**config.mk**
```make
export PLATFORM = ihp-sg13g2
export DESIGN_NAME = stat_pipe_sig
export DESIGN_NICKNAME = d
export VERILOG_FILES = /design/src/rtl/stat_pipe_sig.sv
export SDC_FILE = /design/constraint.sdc
export NUM_CORES = 1
export LEC_CHECK = 0
export BUFFER_PORTS_ARGS = -buffer_cell sg13g2_buf_4
export CAP_MARGIN = 10
export CORE_MARGIN = 25
export CORE_UTILIZATION = 45
export CTS_BUF_LIST = sg13g2_buf_4 sg13g2_buf_8 sg13g2_buf_16
export CTS_CLUSTER_DIAMETER = 150
export DETAILED_ROUTE_END_ITERATION = 10
export HOLD_SLACK_MARGIN = 0.02
export PLACE_DENSITY = 0.75
export SYNTH_ARGS = -nofsm -noshare
export SYNTH_HDL_FRONTEND = slang
export SYNTH_SLANG_ARGS = --single-unit
```
**constraint.sdc**
```tcl
create_clock -name clk -period 2.1 [get_ports clk]
set_clock_uncertainty 0.05 [all_clocks]
set_input_delay 0.42 -clock clk [delete_from_list [all_inputs] [get_ports clk]]
set_output_delay 0.42 -clock clk [all_outputs]
set_load 0.03 [all_outputs]
```
**src/rtl/stat_pipe_sig.sv**
```systemverilog
// stat_pipe_sig: STAGES-deep registered bit-transform pipeline with a global stall,
// feeding a MISR signature and a saturating count of accepted results.
module stat_pipe_sig #(
  parameter int             W      = 8,
  parameter int             STAGES = 3,
  parameter logic [W-1:0]   POLY   = 'h1D,
  parameter int             CNT_W  = 16
) (
  input  logic             clk,
  input  logic             rst_n,
  input  logic             in_valid,
  output logic             in_ready,
  input  logic [W-1:0]     in_data,
  input  logic             bypass,
  output logic             out_valid,
  input  logic             out_ready,
  output logic [W-1:0]     out_data,
  input  logic             sig_clear,
  output logic [W-1:0]     signature,
  output logic [CNT_W-1:0] vec_cnt
);

  logic [W-1:0]      stage_data [STAGES];
  logic [STAGES-1:0] stage_vld;
  logic              adv;
  logic              accept;

  // The whole pipeline moves in lockstep: any stall freezes every stage, bubbles included.
  assign adv       = !stage_vld[STAGES-1] || out_ready;
  assign in_ready  = adv;
  assign out_valid = stage_vld[STAGES-1];
  assign out_data  = stage_data[STAGES-1];
  assign accept    = out_valid && out_ready;

  function automatic logic [W-1:0] xform(input logic [W-1:0] x, input logic byp);
    logic [W-1:0] y;
    for (int i = 0; i < W; i++) begin
      y[i] = x[i] ^ (x[(i+1)%W] & ~x[(i+2)%W]);
    end
    return byp ? x : y;
  endfunction

  always_ff @(posedge clk or negedge rst_n) begin
    if (!rst_n) begin
      stage_vld <= '0;
      for (int k = 0; k < STAGES; k++) begin
        stage_data[k] <= '0;
      end
    end else if (adv) begin
      stage_vld[0]  <= in_valid;
      stage_data[0] <= xform(in_data, bypass);
      for (int k = 1; k < STAGES; k++) begin
        stage_vld[k]  <= stage_vld[k-1];
        stage_data[k] <= xform(stage_data[k-1], bypass);
      end
    end
  end

  // Clear wins over a same-cycle accept; only handshaken results reach the MISR.
  always_ff @(posedge clk or negedge rst_n) begin
    if (!rst_n) begin
      signature <= '0;
      vec_cnt   <= '0;
    end else if (sig_clear) begin
      signature <= '0;
      vec_cnt   <= '0;
    end else if (accept) begin
      signature <= {signature[W-2:0], signature[W-1]} ^ out_data ^
                   (signature[W-1] ? POLY : '0);
      if (vec_cnt != '1) begin
        vec_cnt <= vec_cnt + 1'b1;
      end
    end
  end

endmodule

```
==> results of run 1 <==
sequential cells by signal, summed over array words and instances, names as in the netlist:
name        count
vec_cnt        16
signature       8
out_data        8
stage_data     16
stage_vld       3
metrics by stage:
stage	worst slack [ns]	cell area [um2]	power (mW)
floorplan	0.7968	4826	2.193
global placement	0.6268	5521	2.433
detailed placement	0.6092	5521	2.449
CTS	0.5699	5679	2.824
global route	0.4183	5679	2.938
finish	0.5530	5679	2.792
final timing paths:
path	start	end	slack, ns	depth (start not counted)
max reg2reg	vec_cnt[2]	vec_cnt[4]	0.55	6
max in group asynchronous	rst_n	stage_data[21]	1.15	3
min	stage_vld[1]	stage_vld[2]	0.25	1
min reg2reg	stage_vld[1]	stage_vld[2]	0.25	1
min in group asynchronous	rst_n	out_data[0]	0.33	1
max	vec_cnt[2]	vec_cnt[4]	0.55	6
report_power, final:
| part | switching (mW) | total [mW] | internal, mW |
|---|---|---|---|
| logic | 0.353 | 0.676 | 0.323 |
| clock network | 0.206 | 0.371 | 0.165 |
| registers | 0.143 | 1.75 | 1.60 |
worst register-to-register path: cells and delay by family, from the launching register on:
kind	cells	stage delay (ns)
AOI/OAI and AO/OA	1	0.10
DFF	1	0.26
and+or+nand+nor	3	0.64
buffers and inverters	2	0.37
logic make-up after synthesis:
logic type      Yosys count
compound gates           46
xor+xnor                 44
buf+inv                  49
mux                       3
flops                    51
simple gates            101
per-layer routing:
metal / global-route usage (%) / vias up / part of all wire (%)
Metal5: 0 / - / 0
Metal3: 7.483 / 26 / 44
Metal2: 12.91 / 921 / 54
Metal1: - / 1128 / -
Metal4: 0 / 0 / 1.7
placed cells by master, fill, tap and decap left out:
cell type / synthesis / routed
nor4_1: 4 / 4
a221oi_1: 1 / 1
xor2_1: 6 / 6
nor2_1: 33 / 33
and4_1: 2 / 2
nand2_1: 12 / 12
a21o_1: 1 / 1
buf_4: 1 / 56
xnor2_1: 38 / 38
and2_1: 2 / 2
nor2b_1: 2 / 2
nand3_1: 8 / 8
nand3b_1: 4 / 4
buf_1: 23 / 28
dfrbpq_1: 51 / 51
inv_1: 24 / 29
a21oi_1: 44 / 44
or2_1: 1 / 1
nor4_2: 1 / 1
nand2b_1: 2 / 2
nand4_1: 4 / 4
mux2_1: 3 / 3
nor3_1: 26 / 26
layout make-up:
cell class	instances	share of cell area [%]
flip-flops and latches	51	43.99
multi-input cells	194	35.34
repair buffers	75	15.59
clock buffers	9	2.300
inverters	24	2.300
clock inverters	5	0.4792
==> flow_summary.toml, run 1 <==
[worst_setup_path]
worst_path_max_delay_cell = "dfrbpq_1"
cp-start-kind = "register"
critPathMaxFanout = 8
crit_type = "register to register"
crit_path_end_kind = "register"
required_ns = 2.15
cp_common_cell = "buf_1"
cp_cell_sequence = "nand4_1 > buf_1 > nor4_2 > nand3_1 > buf_1 > a21oi_1"
slowest_delay_ns = 0.26
crit_arrival_ns = 1.60
cp_top_family = "simple AND/OR/NAND/NOR gates"
cp_num_buf_inv = 2

[clocking]
htree_levels = 3
cts_buffers = 9
cts.clk_slew.worst_paths_ns = 0.05
postCtsHoldBufs = 0
cts.path.max_buffers = 2
cts_resized = 0
clock_sinks = 51
cts_tree = "built"
clk_latency_ns = 0.23
cts_setup_buffers = 0
ctsRootBufferMaster = "buf_4"

[timing]
period_minus_slack_ns = 1.547
timing.setup.tns_ns = 0
rsz0062_at_grt = "false"
drv_fanout = 0
final_hold_viol_count = 0
tightest_slew_ns = 0.2964
finalSetupViolCount = 0
post-route-period-util_pct = 73.67
timing.slew.headroom_pct = 88.18
slew_violations = 0
holdWs_ns = 0.2526
max_freq_ghz = 0.6464

[logic_synthesis]
synth_warnings = 1
synth_top_cell_by_area = "dfrbpq_1"
ys_types = 24
yosys-mux-area-fraction_pct = 1.128
synthFlopType = "dfrbpq_1"
synth_area_um2 = 4826
synthTopCellsByArea = "dfrbpq_1 (52%), xnor2_1 (11%), a21oi_1 (8.3%), nor2_1 (5.0%), nor3_1 (4.9%)"
seq_area_frac_synth_pct = 51.77
avgSynthCellArea_um2 = 16.42
synth.most_common_cell = "dfrbpq_1"
synth_top_area_share_pct = 51.77
yosys.area_share.xor_xnor_pct = 13.23
ys_ff_latch = 51
netlist_top_cells_count = "dfrbpq_1 (51), a21oi_1 (44), xnor2_1 (38), nor2_1 (33), nor3_1 (26)"
syn_nets = 308
synth_comb_area_leader = "simple AND/OR/NAND/NOR gates"
synth_compound_area_share_pct = 8.835
synthCells = 294
yosys.area_share.simple_pct = 18.38

[route]
ant_nets = 0
drtIter0Drc = 130
wl_metal3_um = 3649
via_count = 2075
drt-total-wl_um = 8306
wl_metal2_um = 4513
vias_per_cell = 5.796
drt_pass1_iterations = 4
drc = 0
wl_metal4_um = 143
routedWlPerCell_um = 23.20

[finish]
final_nets = 369
ff_latch_area_um2 = 2498
drive_above_1_share_pct = 15.92
finalNonFillerCells = 358
fill_cells = 590
diodes = 0
postLayoutCoreUtil_pct = 54.17
multiInputGateArea_um2 = 2007
syn_to_final_growth_pct = 17.67

[die]
start_util_pct = 46.04
die_width_um = 153.6
io_pins = 48
die_h_um = 153.6
core-area_um2 = 10480
die_area_um2 = 23580
tap_cells = 0
rows = 27

[placement]
dpl.hpwl_um = 6540
port_buffers = 47
dp_cells = 344
gp_congestion = 0.4995

[grt]
gr-total-overflow = 0
grt_pass1_wl_um = 13300
grt_pass1_vias = 2106
track_usage_pct = 4.941
antenna_found_initial = 0
grt_max_degree = 9

[power_and_ir_drop]
power_density_nw_per_um2 = 491.7
power.leakage_nw = 330.3
peakVddDrop_uv = 5660

[run_status]
status = "finished clean"

[run]
drv_cap = 0

[min_path]
hold_class = "register to register"
No activity file was read; power rests on OpenSTA's default activity.
==> run 2, diff against run 1 <==
Clock period 2.1 ns to 1.6 ns, I/O delays scaled along.
==> run 2 against run 1 <==
Global-route usage is 0.050 points higher; final area rose by 0.19%; fmax up 13%; combinational power is 32% higher; largest power group unchanged.
==> flow_summary.toml, run 2 (same netlist as run 1, synthesis figures left out) <==
[die]
die_h_um = 153.6
tap_cells = 0
rows = 27
start_util_pct = 46.04
die_width_um = 153.6
die_area_um2 = 23580
core-area_um2 = 10480
io_pins = 48

[finish]
drive_above_1_share_pct = 16.43
diodes = 0
reg_top3 = "stage_data: 16 flops, vec_cnt: 16 flops"
fill_cells = 595
final_common_cell = "buf_4"
final_nets = 370
syn_to_final_growth_pct = 17.89
final_cell_mix = "buf_4 (56), dfrbpq_1 (51), a21oi_1 (44), xnor2_1 (38), nor2_1 (33)"

[grt]
gr-total-overflow = 0
grt_max_degree = 9
track_usage_pct = 4.991
antenna_found_initial = 0
grt_pass1_wl_um = 13540
grt_pass1_vias = 2153

[power_and_ir_drop]
peakVddDrop_uv = 6166
power.leakage_nw = 327.8
power_density_nw_per_um2 = 645.6

[worst_setup_path]
required_ns = 1.66
cp-start-kind = "register"
r2r_cells = 5
crit_arrival_ns = 1.43
critPathMaxFanout = 8
crit_type = "register to register"
crit_path_end_kind = "register"

[clocking]
htree_levels = 3
cts.path.max_buffers = 2
ctsRootBufferMaster = "buf_4"
cts_setup_buffers = 0
clk_latency_ns = 0.24
cts_buffers = 9
cts.clk_slew.worst_paths_ns = 0.05
cts_tree = "built"
clock_sinks = 51
postCtsHoldBufs = 0
cts_resized = 0

[route]
drt_pass1_iterations = 4
routedWlPerCell_um = 23.03
via_count = 2096
vias_per_cell = 5.838
ant_nets = 0
drc = 0
drt-total-wl_um = 8267
drtIter0Drc = 123

[min_path]
hold_class = "input port to register"
hold-path-cell-count = 2

[placement]
dpl.hpwl_um = 6605
gp_congestion = 0.4995
dp_slack_ns = 0.2396
port_buffers = 47

[timing]
max_freq_ghz = 0.7321
final_hold_viol_count = 0
tightest_slew_ns = 0.2388
finalSetupViolCount = 0
post-route-period-util_pct = 85.38
period_minus_slack_ns = 1.366
slew_violations = 0
timing.setup.tns_ns = 0
drv_fanout = 0
rsz0062_at_grt = "false"
timing.slew.headroom_pct = 90.48
worst_slack_ns = 0.2340

[run_status]
status = "finished clean"

[run]
drv_cap = 0
-- run 2: cell types whose count changed in the layout (fill, tap and decap cells not counted) --
| cell | before | now |
|---|---|---|
| buf_2 | 0 | 2 |
| buf_1 | 28 | 27 |
-- run 2: area by class of cell --
class                      instances  area [um2]  area share (%)
sequential                        51        2498           43.91
multi-input combinational        194        2007           35.27
timing repair buffer              76       896.3           15.75
clock buffer                       9       130.6           2.296
inverter                          24       130.6           2.296
clock inverter                     5       27.22          0.4783
-- run 2: path summary, 6_finish.rpt --
path | from | endpoint | slack, ns
min in group asynchronous | rst_n | vec_cnt[10] | 0.24
worst max register to register | vec_cnt[2] | vec_cnt[6] | 0.23
max in group asynchronous | rst_n | signature[1] | 0.85
worst max-delay path | vec_cnt[2] | vec_cnt[6] | 0.23
worst min register to register | stage_vld[1] | stage_vld[2] | 0.24
worst min-delay path | sig_clear | vec_cnt[15] | 0.17
-- run 2: worst max-delay path: stages (launching register included) --
cell      delay, ns
dfrbpq_1       0.25
nand4_1        0.17
nor4_2         0.27
nand3_1        0.24
buf_2          0.18
a21oi_1        0.08
-- run 2: metrics by stage --
stage	hold slack, ns	instances	area, um2	util [%]	power (mW)
6_report	0.1732	359	5690	54.27	3.673
5_1_grt	0.1523	359	5690	54.27	3.855
4_1_cts	0.1683	359	5690	54.27	3.704
3_5_place_dp	0.2332	345	5532	52.77	3.215
3_3_place_gp	0.2233	345	5532	52.77	3.193
2_1_floorplan	0.2126	294	4826	-	2.879
-- run 2: metal layers --
metal	GRT usage (%)	wire, um	vias to the layer above
Metal3	7.513	3602	39
Metal4	0	233	0
Metal1	-	-	1131
Metal2	13.10	4430	926
Metal5	0	0	-
-- run 2: power by group --
part	internal [mW]	switching (mW)
Combinational	0.425	0.465
Clock	0.217	0.276
Sequential	2.10	0.188
Total	2.74	0.929
==> run 3, diff against run 2 <==
Settings changed: CORE_ASPECT_RATIO set to 1.4.
==> run 3 against run 2 <==
Die area up 0.62%; sequential cell count unchanged; register-to-register slack is essentially flat; global-route usage is 0.072 points higher; count of clock-buffer cells in the layout stayed put; critical path depth did not move; cell count is 0.84% lower; routed wire length increased by 0.12%.
==> flow_summary.toml, run 3 (same netlist as run 1, synthesis figures left out) <==
[clocking]
clk_latency_ns = 0.24
clock_sinks = 51
htree_levels = 3
postCtsHoldBufs = 0
cts_buffers = 9
cts.clk_slew.worst_paths_ns = 0.05
ctsRootBufferMaster = "buf_4"
cts.path.max_buffers = 2
cts_resized = 0
cts_tree = "built"
cts_setup_buffers = 0

[timing]
post-route-period-util_pct = 85.78
drv_fanout = 0
timing.slew.headroom_pct = 90.78
period_minus_slack_ns = 1.373
final_hold_viol_count = 0
tightest_slew_ns = 0.2313
timing.setup.tns_ns = 0
finalSetupViolCount = 0
rsz0062_at_grt = "false"
max_freq_ghz = 0.7286
slew_violations = 0

[die]
rows = 32
die_width_um = 137.5
start_util_pct = 45.93
core-area_um2 = 10510
die_area_um2 = 23730
io_pins = 48
die_h_um = 172.5
tap_cells = 0

[power_and_ir_drop]
power.leakage_nw = 329.9
peakVddDrop_uv = 4016
power_density_nw_per_um2 = 646.4

[route]
via_count = 2056
ant_nets = 0
drt-total-wl_um = 8277
wl_metal2_um = 4849
drc = 0
drt_pass1_iterations = 4
drtIter0Drc = 155
routedWlPerCell_um = 23.25
wl_metal4_um = 131
wl_metal3_um = 3297
vias_per_cell = 5.775

[worst_setup_path]
cp_num_buf_inv = 1
crit_path_end_kind = "register"
worst_path_max_delay_cell = "nor4_2"
r2r_start = "vec_cnt[4]"
path_depth = 5
required_ns = 1.66
crit_end = "vec_cnt[4]"
cp-start-kind = "register"
crit_start = "vec_cnt[4]"
crit_arrival_ns = 1.43
r2r_cells = 5
reg2reg_slack_ns = 0.23
cp_top_family = "simple AND/OR/NAND/NOR gates"
crit_type = "register to register"
cp_cell_sequence = "nand4_1 > nor4_2 > nand3_1 > buf_2 > a21oi_1"
slowest_delay_ns = 0.26
r2r_end = "vec_cnt[4]"
critPathMaxFanout = 8

[finish]
final_nets = 367
reg_top3 = "stage_data: 16 flops, vec_cnt: 16 flops"
fill_cells = 600
final_cell_mix = "buf_4 (56), dfrbpq_1 (51), a21oi_1 (44), xnor2_1 (38), nor2_1 (33)"
final_cell_area_um2 = 5672
final_common_cell = "buf_4"
diodes = 0
syn_to_final_growth_pct = 17.52
drive_above_1_share_pct = 17.13

[grt]
top_usage_layer = "Metal2"
grt_pass1_wl_um = 13260
grt.metal2_usage_pct = 14.66
track_usage_pct = 5.063
grt_pass1_vias = 2002
use_metal3_pct = 6.687
gr-usage-metal4_pct = 0
grt_max_degree = 9
antenna_found_initial = 0
gr-total-overflow = 0

[run_status]
status = "finished clean"

[placement]
dpl.hpwl_um = 6622
port_buffers = 47
placed_area_um2 = 5514
gp_congestion = 0.4885

[run]
drv_cap = 0

[min_path]
hold_class = "input port to register"
-- run 3: changes by cell type in the layout (fill, tap and decap cells not counted) --
cell / previous run / this run
buf_1: 27 / 22
buf_2: 2 / 4
-- run 3: worst min path at each step --
stage                               to         start  cells after the start  slack [ns]
after floorplan           stage_vld[2]  stage_vld[1]                      1        0.21
after global placement    stage_vld[2]  stage_vld[1]                      1        0.22
after detailed placement  stage_vld[2]  stage_vld[1]                      1        0.23
after CTS                  vec_cnt[13]     sig_clear                      2        0.17
after global routing       vec_cnt[13]     sig_clear                      2        0.16
final                      vec_cnt[13]     sig_clear                      2        0.18
-- run 3: final cells by class --
type / count / area (um2) / area share, %
clock inverter: 5 / 27.22 / 0.4798
sequential: 51 / 2498 / 44.05
multi-input combinational: 194 / 2007 / 35.38
inverter: 24 / 130.6 / 2.303
timing repair buffer: 73 / 878.2 / 15.48
clock buffer: 9 / 130.6 / 2.303
-- run 3: where the power goes --
part	total [mW]	internal (mW)	switching, mW
sequential	2.29	2.10	0.188
combinational	0.886	0.425	0.461
clock	0.490	0.217	0.274
-- run 3: worst register-to-register path, stage by stage (launching register included) --
cell and delay (ns):
dfrbpq_1 0.24, nand4_1 0.19, nor4_2 0.26, nand3_1 0.24, buf_2 0.18, a21oi_1 0.09
-- run 3: per-layer routing --
layer | share of wire [%] | vias to the layer above
Metal5 | 0 | -
Metal4 | 1.6 | 0
Metal1 | - | 1127
Metal3 | 40 | 35
Metal2 | 59 | 894
-- run 3: stage by stage --
| stage | util (%) | power [mW] | setup slack [ns] | hold WS, ns | cells |
|---|---|---|---|---|---|
| floorplan | - | 2.879 | 0.3332 | 0.2126 | 294 |
| detailed placement | 52.47 | 3.212 | 0.2458 | 0.2256 | 342 |
| finish | 53.97 | 3.666 | 0.2275 | 0.1800 | 356 |
| global route | 53.97 | 3.868 | 0.05184 | 0.1592 | 356 |
| CTS | 53.97 | 3.700 | 0.2299 | 0.1747 | 356 |
| global placement | 52.47 | 3.186 | 0.3192 | 0.2237 | 342 |
